<file path="src/rtl/control_sequencer_pkg.sv">
// rtl/control_sequencer_pkg.sv - opcodes, state encoding and IR field layout for the mini-CPU sequencer
package control_sequencer_pkg;

    localparam int OPC_W    = 5;
    localparam int NREG_DEF = 16;
    localparam int STATE_W  = 4;

    localparam logic [4:0] OPC_ADD  = 5'b00000;
    localparam logic [4:0] OPC_SUB  = 5'b00001;
    localparam logic [4:0] OPC_AND  = 5'b00010;
    localparam logic [4:0] OPC_OR   = 5'b00011;
    localparam logic [4:0] OPC_SHR  = 5'b00100;
    localparam logic [4:0] OPC_SHL  = 5'b00101;
    localparam logic [4:0] OPC_ROL  = 5'b00110;
    localparam logic [4:0] OPC_ROR  = 5'b00111;
    localparam logic [4:0] OPC_MUL  = 5'b01000;
    localparam logic [4:0] OPC_DIV  = 5'b01001;
    localparam logic [4:0] OPC_NEG  = 5'b01010;
    localparam logic [4:0] OPC_NOT  = 5'b01011;
    localparam logic [4:0] OPC_NOP  = 5'b11110;
    localparam logic [4:0] OPC_HALT = 5'b11111;

    localparam logic [STATE_W-1:0] ST_RESET = 4'd0;
    localparam logic [STATE_W-1:0] ST_T0    = 4'd1;
    localparam logic [STATE_W-1:0] ST_T1    = 4'd2;
    localparam logic [STATE_W-1:0] ST_T2    = 4'd3;
    localparam logic [STATE_W-1:0] ST_T3    = 4'd4;
    localparam logic [STATE_W-1:0] ST_T4    = 4'd5;
    localparam logic [STATE_W-1:0] ST_T5    = 4'd6;
    localparam logic [STATE_W-1:0] ST_T6    = 4'd7;
    localparam logic [STATE_W-1:0] ST_HALT  = 4'd8;

    // IR[31:15] maps directly onto this struct: opc, Ra, Rb, Rc from MSB down
    localparam int IR_RC_LSB = 15;

    typedef struct packed {
        logic [4:0] opc;
        logic [3:0] ra;
        logic [3:0] rb;
        logic [3:0] rc;
    } ir_fields_t;

    function automatic logic is_alu_op(input logic [4:0] opc);
        case (opc)
            OPC_ADD, OPC_SUB, OPC_AND, OPC_OR, OPC_SHR, OPC_SHL,
            OPC_ROL, OPC_ROR, OPC_MUL, OPC_DIV, OPC_NEG, OPC_NOT: return 1'b1;
            default: return 1'b0;
        endcase
    endfunction

    function automatic logic is_unary(input logic [4:0] opc);
        return (opc == OPC_NEG) || (opc == OPC_NOT);
    endfunction

    function automatic logic is_wide(input logic [4:0] opc);
        return (opc == OPC_MUL) || (opc == OPC_DIV);
    endfunction

endpackage

</file>
<file path="src/rtl/control_sequencer_reg_select_decoder.sv">
// rtl/control_sequencer_reg_select_decoder.sv - 4-bit register index plus enable to one-hot select
module control_sequencer_reg_select_decoder #(
    parameter int NREG = 16
) (
    input  logic [3:0]      idx_i,
    input  logic            en_i,
    output logic [NREG-1:0] onehot_o
);

    always_comb begin
        onehot_o = '0;
        if (en_i) begin
            onehot_o[idx_i] = 1'b1;
        end
    end

endmodule

</file>
<file path="src/rtl/control_sequencer.sv">
// rtl/control_sequencer.sv - hardwired T0..T6 control unit producing every data_path strobe
module control_sequencer
    import control_sequencer_pkg::*;
#(
    parameter int OPW  = OPC_W,
    parameter int NREG = NREG_DEF
) (
    input  logic            clk,
    input  logic            rst_n,
    input  logic [31:0]     ir_i,
    input  logic            mem_ready_i,
    input  logic            stop_i,
    output logic            pc_out_o,
    output logic            mdr_out_o,
    output logic            zhigh_out_o,
    output logic            zlow_out_o,
    output logic            hi_out_o,
    output logic            lo_out_o,
    output logic            mar_in_o,
    output logic            pc_in_o,
    output logic            inc_pc_o,
    output logic            read_o,
    output logic            mdr_in_o,
    output logic            ir_in_o,
    output logic            y_in_o,
    output logic            zhigh_in_o,
    output logic            zlow_in_o,
    output logic            hi_in_o,
    output logic            lo_in_o,
    output logic [NREG-1:0] r_out_o,
    output logic [NREG-1:0] r_in_o,
    output logic [OPW-1:0]  op_o,
    output logic            run_o,
    output logic            illegal_o
);

    logic [STATE_W-1:0] state_q, state_d;
    logic               t1_first_q;
    ir_fields_t         fields_q;
    ir_fields_t         live;
    logic               unused_ir;
    logic               t3_alu;
    logic               rout_en, rin_en;
    logic [3:0]         rout_idx;

    // The IR register in data_path is only loaded at the end of T2, so T3 decodes it live
    // and freezes the fields for T4..T6.
    assign live      = ir_fields_t'(ir_i[31:IR_RC_LSB]);
    assign unused_ir = ^ir_i[IR_RC_LSB-1:0];
    assign t3_alu    = (state_q == ST_T3) && is_alu_op(live.opc);

    always_comb begin
        state_d = state_q;
        case (state_q)
            ST_RESET: state_d = ST_T0;
            ST_T0:    state_d = stop_i ? ST_HALT : ST_T1;
            ST_T1:    state_d = mem_ready_i ? ST_T2 : ST_T1;
            ST_T2:    state_d = ST_T3;
            ST_T3: begin
                if (live.opc == OPC_HALT)      state_d = ST_HALT;
                else if (is_alu_op(live.opc))  state_d = ST_T4;
                else                           state_d = ST_T0;
            end
            ST_T4:    state_d = ST_T5;
            ST_T5:    state_d = is_wide(fields_q.opc) ? ST_T6 : ST_T0;
            ST_T6:    state_d = ST_T0;
            ST_HALT:  state_d = ST_HALT;
            default:  state_d = ST_RESET;
        endcase
    end

    always_ff @(posedge clk or negedge rst_n) begin
        if (!rst_n) begin
            state_q    <= ST_RESET;
            t1_first_q <= 1'b0;
            fields_q   <= '0;
        end else begin
            state_q    <= state_d;
            t1_first_q <= (state_q == ST_T0);
            if (state_q == ST_T3) begin
                fields_q <= live;
            end
        end
    end

    assign rout_en  = t3_alu || ((state_q == ST_T4) && !is_unary(fields_q.opc));
    assign rout_idx = (state_q == ST_T3) ? live.rb : fields_q.rc;
    assign rin_en   = (state_q == ST_T5) && !is_wide(fields_q.opc);

    control_sequencer_reg_select_decoder #(.NREG(NREG)) u_rout_dec (
        .idx_i    (rout_idx),
        .en_i     (rout_en),
        .onehot_o (r_out_o)
    );

    control_sequencer_reg_select_decoder #(.NREG(NREG)) u_rin_dec (
        .idx_i    (fields_q.ra),
        .en_i     (rin_en),
        .onehot_o (r_in_o)
    );

    always_comb begin
        pc_out_o    = 1'b0;
        mdr_out_o   = 1'b0;
        zhigh_out_o = 1'b0;
        zlow_out_o  = 1'b0;
        hi_out_o    = 1'b0;
        lo_out_o    = 1'b0;
        mar_in_o    = 1'b0;
        pc_in_o     = 1'b0;
        inc_pc_o    = 1'b0;
        read_o      = 1'b0;
        mdr_in_o    = 1'b0;
        ir_in_o     = 1'b0;
        y_in_o      = 1'b0;
        zhigh_in_o  = 1'b0;
        zlow_in_o   = 1'b0;
        hi_in_o     = 1'b0;
        lo_in_o     = 1'b0;
        op_o        = '0;
        illegal_o   = 1'b0;
        run_o       = (state_q != ST_RESET) && (state_q != ST_HALT);
        case (state_q)
            ST_T0: begin
                pc_out_o  = 1'b1;
                mar_in_o  = 1'b1;
                inc_pc_o  = 1'b1;
                zlow_in_o = 1'b1;
            end
            ST_T1: begin
                zlow_out_o = 1'b1;
                pc_in_o    = t1_first_q;
                read_o     = 1'b1;
                mdr_in_o   = 1'b1;
            end
            ST_T2: begin
                mdr_out_o = 1'b1;
                ir_in_o   = 1'b1;
            end
            ST_T3: begin
                y_in_o    = t3_alu;
                illegal_o = !is_alu_op(live.opc) && (live.opc != OPC_NOP) && (live.opc != OPC_HALT);
            end
            ST_T4: begin
                op_o       = OPW'(fields_q.opc);
                zhigh_in_o = 1'b1;
                zlow_in_o  = 1'b1;
            end
            ST_T5: begin
                zlow_out_o = 1'b1;
                lo_in_o    = is_wide(fields_q.opc);
            end
            ST_T6: begin
                zhigh_out_o = 1'b1;
                hi_in_o     = 1'b1;
            end
            default: ;
        endcase
    end

endmodule

</file>
<file path="config.mk">
export PLATFORM = asap7
export DESIGN_NAME = control_sequencer
export DESIGN_NICKNAME = d
export VERILOG_FILES = /design/src/rtl/control_sequencer_pkg.sv /design/src/rtl/control_sequencer_reg_select_decoder.sv /design/src/rtl/control_sequencer.sv
export SDC_FILE = /design/constraint.sdc
export NUM_CORES = 1
export LEC_CHECK = 0
export BUFFER_PORTS_ARGS = -buffer_cell BUFx2_ASAP7_75t_R
export CAP_MARGIN = 5
export CORE_AREA = 1 1 8.5 8.7
export CORNER = BC
export DETAILED_ROUTE_END_ITERATION = 10
export DIE_AREA = 0 0 9.5 9.7
export PLACE_DENSITY_LB_ADDON = 0.1
export SLEW_MARGIN = 5
export SYNTH_ARGS = -nofsm -noshare
export SYNTH_HDL_FRONTEND = slang
export SYNTH_SLANG_ARGS = --single-unit
</file>
<file path="constraint.sdc">
# times in ps, capacitances in fF
create_clock -name clk -period 624 [get_ports clk]
set_input_delay 124.8 -clock clk [delete_from_list [all_inputs] [get_ports clk]]
set_output_delay 124.8 -clock clk [all_outputs]
set_load 1 [all_outputs]
</file>
==> metrics.yaml, run 1 <==
outcome: "complete, no violations"
rsz0062_at_grt: "no"
fp-row-count: 28
clockBufferDepth: 2
die_x_um: 9.50
start_util: 0.381
core_area_um2: 56.3
grt_max_degree: 20
drt_wl_total_um: 520
cap_violations: 0
hold_buffers: 0
tns_ps: 0
avgSynthCellArea_um2: 0.119
drt-vias-per-instance: 6.13
grt_pass1_wl_um: 824
insertion_delay_ps: 34
critPathKind: "register to primary output"
htree_levels: 1
drt_iter0_markers: 41
final_cell_mix: "BUFx2, AND4x1, INVx1, DFFASRHQNx1, TIEHIx1"
path_clk_slew_ps: 24
crit_required_ps: 499
num_io_pins: 92
holdCritPathClass: "register to register"
nNetsFinal: 292
setup_violations: 0
cts_buffers: 3
max_slew_margin: 0.672
start_kind: "register"
finClkSkew_ps: 2.74
syn-cell-area_um2: 21.5
grt_pass1_vias: 1801
cts_tree: "built"
postCtsSetupBuffers: 0
p_leak_nw: 14.9
tightest_slew_ps: 105
firstDrtPassIters: 3
routedWlPerCell_um: 1.67
timing.fmax_ghz: 2.36
vdd_ir_drop_max_uv: 1560
drc: 0
cts_resized: 0
syn_to_final_growth_pct: 29.6
slew_violations: 0
synth-seq-cells: 18
placed_area_um2: 27.5
yosys-top-cells-area: "DFFASRHQNx1, AND4x1, AND2x2"
yosysTopAreaCellShare: 0.318
synth_top_area_cell: "DFFASRHQNx1"
fin_crit_ps: 424
postSynthCellCount: 180
end_kind: "primary output"
gp_congestion: 0.537
die_y_um: 9.70
cts.sinks: 18
num_vias: 1905
cts-root-buf: "BUFx2"
power_density_nw_per_um2: 10100
worstPathArrival_ps: 299
ant_nets: 0
final_area_um2: 27.8
drive_gt1_frac: 0.427
fin_crit_sh: 0.680
critPathMaxFanout: 19
yosysWarnings: 1
final_common_cell: "BUFx2"
place.detailed.hpwl_um: 408
synth_cell_types: 28
finalHoldViolations: 0
port_buffers: 74
dieArea_um2: 92.2
grt.total_usage: 0.0684
overflow: 0
synth.yosys.seq_area_share: 0.318
whs_ps: 53.3
antennaDiodeCount: 0
-- worst max-delay path, stage by stage, from the launching register on --
cell,delay (ps)
DFFASRHQNx1,75
INVx1,40
OR3x1,66
OAI21x1,37
AND4x1,28
BUFx2,14
-- worst paths after layout --
check,from,endpoint,slack (ps),cells past startpoint
min in group asynchronous,rst_n,fields_q[1]$_DFFE_PN0P_,93,1
worst max-delay path,state_q[0]$_DFF_PN0_,r_out_o[2],200,5
worst min register to register,fields_q[13]$_DFFE_PN0P_,fields_q[13]$_DFFE_PN0P_,53,2
worst max register to register,state_q[0]$_DFF_PN0_,fields_q[10]$_DFFE_PN0P_,388,4
worst min-delay path,fields_q[13]$_DFFE_PN0P_,fields_q[13]$_DFFE_PN0P_,53,2
max in group asynchronous,rst_n,fields_q[9]$_DFFE_PN0P_,514,1
-- logic make-up (layout without fill, tap and decap cells) --
group                  count (synthesis)  count (layout)  share of synthesized area
and+or+nand+nor                       89              89                      0.400
other                                  2              20                    0.00407
buffers and inverters                 40              97                      0.126
DFF                                   18              18                      0.318
AOI/OAI and AO/OA                     31              31                      0.153
-- cell type report --
cell class	instances	area, µm²
well taps	56	1.63
inverters	19	0.846
clock buffers	4	0.394
tie cells	20	0.875
flip-flops and latches	18	6.82
repair buffers	74	5.39
multi-input cells	120	11.9
fillers	363	28.5
-- registers in the layout, indices dropped and copies added (netlist names) --
register,flops
t1_first_q,1
fields_q,13
state_q,4
-- cells in the mapped netlist --
cell type,instances
AND4x1,25
DFFASRHQNx1,18
INVx1,18
AND2x2,16
AND3x1,16
BUFx2,15
AO21x1,12
NOR2x1,9
NAND2x1,7
OA21x2,7
OAI21x1,6
OR4x1,6
BUFx6f,4
AND5x1,3
BUFx3,2
OA211x2,2
OR3x1,2
OR5x1,2
AND2x4,1
AND3x4,1
AND4x2,1
AO21x2,1
AO221x1,1
AO31x2,1
AOI21x1,1
INVx2,1
TIEHIx1,1
TIELOx1,1
-- stage by stage --
stage | cells | power (mW) | setup slack (ps) | utilization
2_1_floorplan | 198 | 0.240 | 279 | -
3_3_place_gp | 307 | 0.254 | 240 | 0.487
3_5_place_dp | 307 | 0.254 | 241 | 0.487
4_1_cts | 311 | 0.282 | 200 | 0.494
5_1_grt | 311 | 0.292 | 185 | 0.494
6_report | 311 | 0.280 | 200 | 0.494
-- power breakdown --
group          switching (mW)  leakage [nW]  internal (mW)  total (mW)
Clock                  0.0141         0.283         0.0137      0.0278
Combinational          0.0819          12.6         0.0650       0.147
Sequential             0.0339          2.01         0.0714       0.105
-- layer usage --
| layer | vias up | GRT usage | wire (µm) |
|---|---|---|---|
| M3 | 126 | 0.124 | 236 |
| M1 | 761 | - | - |
| M2 | 971 | 0.149 | 192 |
| M4 | 47 | 0.0351 | 61 |
| M7 | - | 0 | 0 |
| M6 | 0 | 0 | 0 |
| M5 | 0 | 0.0288 | 30 |
No activity file was read; power rests on OpenSTA's default activity.
==> inputs of run 2 (changes only) <==
Settings changed: ABC_AREA from default to 1, CORE_AREA 1 1 8.5 8.7 to 1 1 9 9.2, DIE_AREA 0 0 9.5 9.7 to 0 0 10 10.2.
Clock period 624 ps to 425 ps, I/O delays scaled along.
==> run 2 against run 1 <==
- global-route usage shrank 0.43 points
- core utilization shrank 0.066 points
- critical path depth grew 2
- combinational power grew 110%
- via count shrank 1.8%
- sequential share of layout area shrank 3.0 points
- cell area grew 14%
- hold slack lost 2.2 ps
- first-iteration DRC count shrank 34%
- clock power grew 4%
- critical path type unchanged
- critical endpoint is now r_out_o[1]
==> metrics.yaml, run 2 <==
finalHoldViolations: 0  # unchanged
gp_congestion: 0.553  # +2.9%
num_vias: 1870  # -1.8%
fin_crit_ps: 381
final_common_cell: "BUFx2"
tightest_slew_ps: 82.8  # -22.1 ps
critPathKind: "register to primary output"
hold_buffers: 0  # unchanged
final_cell_mix: "BUFx2, NOR3x1, NOR2x1"
max_stage_delay_ps: 65  # -10 ps
synth_commonest_cells: "NOR3x1, NOR2x1, NAND2x1"
syn_to_final_growth_pct: 28.6
num_io_pins: 92  # unchanged
p_leak_nw: 14.5  # -2.1%
fin_crit_sh: 0.897
ys.flop_type: "DFFASRHQNx1"
grt_pass1_wl_um: 851  # +3.3%
fill_cells: 397  # +9.4%
postCtsSetupBuffers: 0  # unchanged
routedWlPerCell_um: 1.52  # -9.2%
port_buffers: 74  # unchanged
die_y_um: 10.2  # +5.2%
path_clk_slew_ps: 23  # about the same
synth_cell_types: 24  # -14%
nNetsFinal: 314  # +7.5%
cts.sinks: 18  # unchanged
antennaDiodeCount: 0  # unchanged
die_x_um: 10  # +5.3%
drt_wl_total_um: 510  # -1.9%
core_area_um2: 64.3  # +14%
holdCritPathClass: "register to register"
cts_resized: 0  # unchanged
drc: 0  # unchanged
synth.yosys.seq_area_share: 0.276  # -0.0411
fin_util: 0.494  # -0.000655
postSynthCellCount: 194  # +7.8%
cts_tree: "built"
grt_max_degree: 23  # +15%
critPathMaxFanout: 22  # +3
end_kind: "primary output"
cts_buffers: 3  # unchanged
ant_nets: 0  # unchanged
synth.most_common_cell: "NOR3x1"
fp-row-count: 30  # +7.1%
finClkSkew_ps: 3.45  # +0.708 ps
rrSetupSlack_ps: 206  # -182 ps
reg2reg_from: "state_q[0]$_DFF_PN0_"
drt-vias-per-instance: 5.57  # -9.1%
outcome: "complete, no violations"
synth-seq-cells: 18  # unchanged
tns_ps: 0  # unchanged
largest_register_ffs: 13  # unchanged
multi_input_area_um2: 15.5  # +31%
start_kind: "register"
vdd_ir_drop_max_uv: 2670  # +71%
dp.cells: 333  # +8.5%
avgSynthCellArea_um2: 0.127  # +6.6%
regMostFlops: "fields_q"
yosysWarnings: 1  # unchanged
whs_path_depth: 2  # unchanged
reg_top3: "fields_q: 13 flops, state_q: 4 flops, t1_first_q: 1 flops"
clockBufferDepth: 2  # unchanged
async_flop_share: 1.00  # unchanged
drive_gt1_frac: 0.341  # -0.0869
firstDrtPassIters: 3  # unchanged
fin_ws_ps: 43.8  # -156 ps
timing.fmax_ghz: 2.62
grt.total_usage: 0.0641  # -0.00425
yosysTopAreaCellShare: 0.276  # -0.0411
crit_start: "state_q[0]$_DFF_PN0_"
htree_levels: 1  # unchanged
power_density_nw_per_um2: 15000  # +50%
slew_violations: 0  # unchanged
max_slew_margin: 0.741  # +0.0692
worstPathArrival_ps: 296  # -3 ps
drt_iter0_markers: 27  # -34%
syn-cell-area_um2: 24.7  # +15%
dieArea_um2: 102  # +11%
synth_top_area_cell: "DFFASRHQNx1"
crit_required_ps: 340  # -159 ps
start_util: 0.384  # +0.00243
setup_violations: 0  # unchanged
grt_pass1_vias: 1912  # +6.2%
cap_violations: 0  # unchanged
ff2ff_path_depth: 4  # unchanged
cts-root-buf: "BUFx2"
crit_path_top_delay_cell: "DFFASRHQNx1"
pre_cts_ws_ps: 84.9  # -156 ps
min_from: "fields_q[12]$_DFFE_PN0P_"
final_cells: 336  # +8.0%
yosys-top-cells-area: "DFFASRHQNx1, NOR3x1, NOR2x1"
cp_cell_sequence: "NAND2x2, NOR2x2, NAND2x2, INVx3, NOR2x2, NOR3x1, BUFx2"
regArea_um2: 6.82  # unchanged
rsz0062_at_grt: "no"
overflow: 0  # unchanged
insertion_delay_ps: 33  # about the same
place.detailed.hpwl_um: 433  # +6.2%
## run 2: kinds of logic (layout without fill, tap and decap cells)
| group | Yosys count | after routing | share of synthesized area |
|---|---|---|---|
| other | 2 | 20 | 0.00354 |
| AO/OA/AOI/OAI | 34 | 34 | 0.144 |
| AND/OR/NAND/NOR | 103 | 103 | 0.486 |
| flip-flops | 18 | 18 | 0.276 |
| buffers and inverters | 37 | 101 | 0.0904 |
## run 2: critical path: cells and delay by family, from the launching register on
kind / cells / cell delay (ps)
buf+inv: 2 / 29
simple gates: 5 / 158
flops: 1 / 65
## run 2: layout make-up
cell class	count	area share
Multi-Input combinational cell	137	0.490
Sequential cell	18	0.215
Timing Repair Buffer	74	0.170
Tap cell	60	0.0551
Inverter	24	0.0358
Tie cell	20	0.0276
Clock buffer	3	0.00689
## run 2: per-stage QoR
| stage | hold slack [ps] | total power, mW | area, µm² |
|---|---|---|---|
| after floorplan | 49.4 | 0.415 | 25.5 |
| after global placement | 51.0 | 0.453 | 31.5 |
| after detailed placement | 50.9 | 0.453 | 31.5 |
| after CTS | 51.4 | 0.481 | 31.7 |
| after global routing | 52.9 | 0.500 | 31.7 |
| final | 51.1 | 0.477 | 31.7 |
## run 2: metal layers
layer,track usage,share of wire,routed length (µm)
M4,0.0353,0.13,66
M7,0,0,0
M5,0.0266,0.057,29
M6,0,0,0
M3,0.119,0.43,217
M2,0.134,0.38,196
## run 2: final timing paths
check | end
min | fields_q[12]$_DFFE_PN0P_
max in group asynchronous | fields_q[14]$_DFFE_PN0P_
min in group asynchronous | state_q[1]$_DFF_PN0_
max reg2reg | fields_q[12]$_DFFE_PN0P_
min reg2reg | fields_q[12]$_DFFE_PN0P_
max | r_out_o[1]
## run 2: report_power, final
group / leakage [nW] / switching [mW] / internal [mW]
logic: 12.4 / 0.212 / 0.103
registers: 1.99 / 0.0361 / 0.0972
clock network: 0.130 / 0.0192 / 0.00968
total: 14.5 / 0.268 / 0.210
==> inputs of run 3 (changes only) <==
Settings changed: CORE_AREA 1 1 9 9.2 to 1 1 10.5 7.9, DIE_AREA 0 0 10 10.2 to 0 0 11.5 8.9.
==> run 3 against run 2 <==
- flip-flop and latch count stayed put
- first-iteration DRC count is 22% higher
- clock-buffer cell count is 1 higher
- power is 2.9% higher
- cell count is 2.7% lower
- global-route usage is 0.21 points higher
- sequential share of layout area is 0.079 points higher
==> metrics.yaml, run 3 (synthesis results as in run 2) <==
outcome: "complete, no violations"
p_seq_frac: 0.273  # -0.006
critPathMaxFanout: 22  # unchanged
start_util: 0.387  # +0.00307
worstPathArrival_ps: 302  # +5 ps
vdd_ir_drop_max_uv: 3710  # +39%
drt-vias-per-instance: 5.93  # +6.5%
ant_nets: 0  # unchanged
reg_top3: "fields_q: 13 flops, state_q: 4 flops, t1_first_q: 1 flops"
overflow: 0  # unchanged
ff2ff_path_depth: 6  # +2
clkPwrFrac: 0.083  # +0.023
fp-row-count: 25  # -17%
insertion_delay_ps: 34  # about the same
p_leak_nw: 14.7  # +1.0%
hold_buffers: 0  # unchanged
timing.fmax_ghz: 2.59  # -1.4%
cts_resized: 0  # unchanged
grt_pass1_wl_um: 876  # +2.9%
syn_to_final_growth_pct: 28.1
crit_required_ps: 340  # about the same
rrSetupSlack_ps: 203  # -4 ps
cts-root-buf: "BUFx2"
die_x_um: 11.5  # +15%
power_mw: 0.491  # +2.9%
drive_gt1_frac: 0.343  # +0.00238
tightest_slew_ps: 85.3  # +2.45 ps
routedWlPerCell_um: 1.67  # +10%
cts_buffers: 3  # unchanged
rsz0062_at_grt: "no"
cts.sinks: 18  # unchanged
dieArea_um2: 102  # +0.34%
port_buffers: 74  # unchanged
htree_levels: 1  # unchanged
num_io_pins: 92  # unchanged
cts_tree: "built"
finalHoldViolations: 0  # unchanged
p_int_mw: 0.220  # +5.0%
gp_congestion: 0.567  # +2.5%
regMostFlops: "fields_q"
power_switching_share: 0.552  # -0.00876
reg2reg_from: "state_q[2]$_DFF_PN0_"
p_comb_frac: 0.643  # -0.017
grt.total_usage: 0.0662  # +0.00206
antennaDiodeCount: 0  # unchanged
num_vias: 1939  # +3.7%
drc: 0  # unchanged
setup_violations: 0  # unchanged
min_from: "fields_q[12]$_DFFE_PN0P_"
slew_violations: 0  # unchanged
grt_max_degree: 23  # unchanged
drt_iter0_markers: 33  # +22%
die_y_um: 8.90  # -13%
dp.cells: 323  # -3.0%
nNetsFinal: 314  # unchanged
largest_register_ffs: 13  # unchanged
cap_violations: 0  # unchanged
multi_input_area_um2: 15.5  # unchanged
clockBufferDepth: 2  # unchanged
whs_ps: 51.8  # +0.653 ps
postCtsSetupBuffers: 0  # unchanged
fill_cells: 389  # -2.0%
final_cell_mix: "BUFx2, NOR3x1, NOR2x1"
final_cells: 327  # -2.7%
finClkSkew_ps: 3.37  # -0.0802 ps
whs_path_depth: 2  # unchanged
core_area_um2: 63.8  # -0.79%
holdCritPathClass: "register to register"
hold_end: "fields_q[12]$_DFFE_PN0P_"
fin_crit_ps: 387  # +5.42 ps
place.detailed.hpwl_um: 457  # +5.6%
power_density_nw_per_um2: 15500  # +3.3%
grt_pass1_vias: 1860  # -2.7%
power_switching_mw: 0.271  # +1.3%
final_common_cell: "BUFx2"
critPathKind: "register to primary output"
max_slew_margin: 0.734  # -0.00765
drt_wl_total_um: 546  # +7.1%
regArea_um2: 6.82  # unchanged
firstDrtPassIters: 2  # -1
path_clk_slew_ps: 22  # about the same
end_kind: "primary output"
start_kind: "register"
fin_util: 0.496  # +0.00212
tns_ps: 0  # unchanged
fin_crit_sh: 0.910  # +0.0127
r2r_end: "state_q[0]$_DFF_PN0_"
[run 3: layer usage]
| metal | vias up | global-route usage | wire, µm |
|---|---|---|---|
| M4 | 42 | 0.0376 | 65 |
| M3 | 129 | 0.109 | 221 |
| M5 | 2 | 0.0227 | 30 |
| M2 | 997 | 0.156 | 228 |
| M6 | 0 | 0 | 0 |
| M7 | - | 0 | 0 |
| M1 | 769 | - | - |
[run 3: worst max-delay path, stage by stage (launching register included)]
cell         delay [ps]
DFFASRHQNx1          65
NAND2x2              39
NOR2x2               47
INVx2                32
OAI21x1              15
NAND2x1              25
NOR3x1               17
BUFx2                18
[run 3: through the flow]
step	area (µm²)	worst slack, ps
finish	31.6	38.4
global route	31.6	22.4
CTS	31.6	38.0
detailed placement	31.2	78.6
global placement	31.2	81.7
floorplan	25.5	157
[run 3: area by class of cell]
class	count	area share
multi-input cells	137	0.491
flip-flops and latches	18	0.216
repair buffers	74	0.171
well taps	50	0.0461
inverters	24	0.0360
tie cells	20	0.0277
clock buffers	4	0.0124
[run 3: how the worst max path moves through the flow]
stage / from / endpoint / slack [ps]
floorplan: state_q[2]$_DFF_PN0_ / r_out_o[10] / 157
CTS: state_q[0]$_DFF_PN0_ / r_out_o[6] / 38
global route: state_q[0]$_DFF_PN0_ / r_out_o[10] / 22
detailed placement: state_q[0]$_DFF_PN0_ / r_out_o[10] / 79
global placement: state_q[0]$_DFF_PN0_ / r_out_o[10] / 82
finish: state_q[0]$_DFF_PN0_ / r_out_o[6] / 38
[run 3: power groups by stage]
stage	Clock, mW	Combinational (mW)	Sequential (mW)
6_report	0.0410	0.316	0.134
5_1_grt	0.0428	0.333	0.137
4_1_cts	0.0416	0.319	0.134
3_5_place_dp	0	0.318	0.136
3_3_place_gp	0	0.317	0.136
2_1_floorplan	0	0.289	0.126
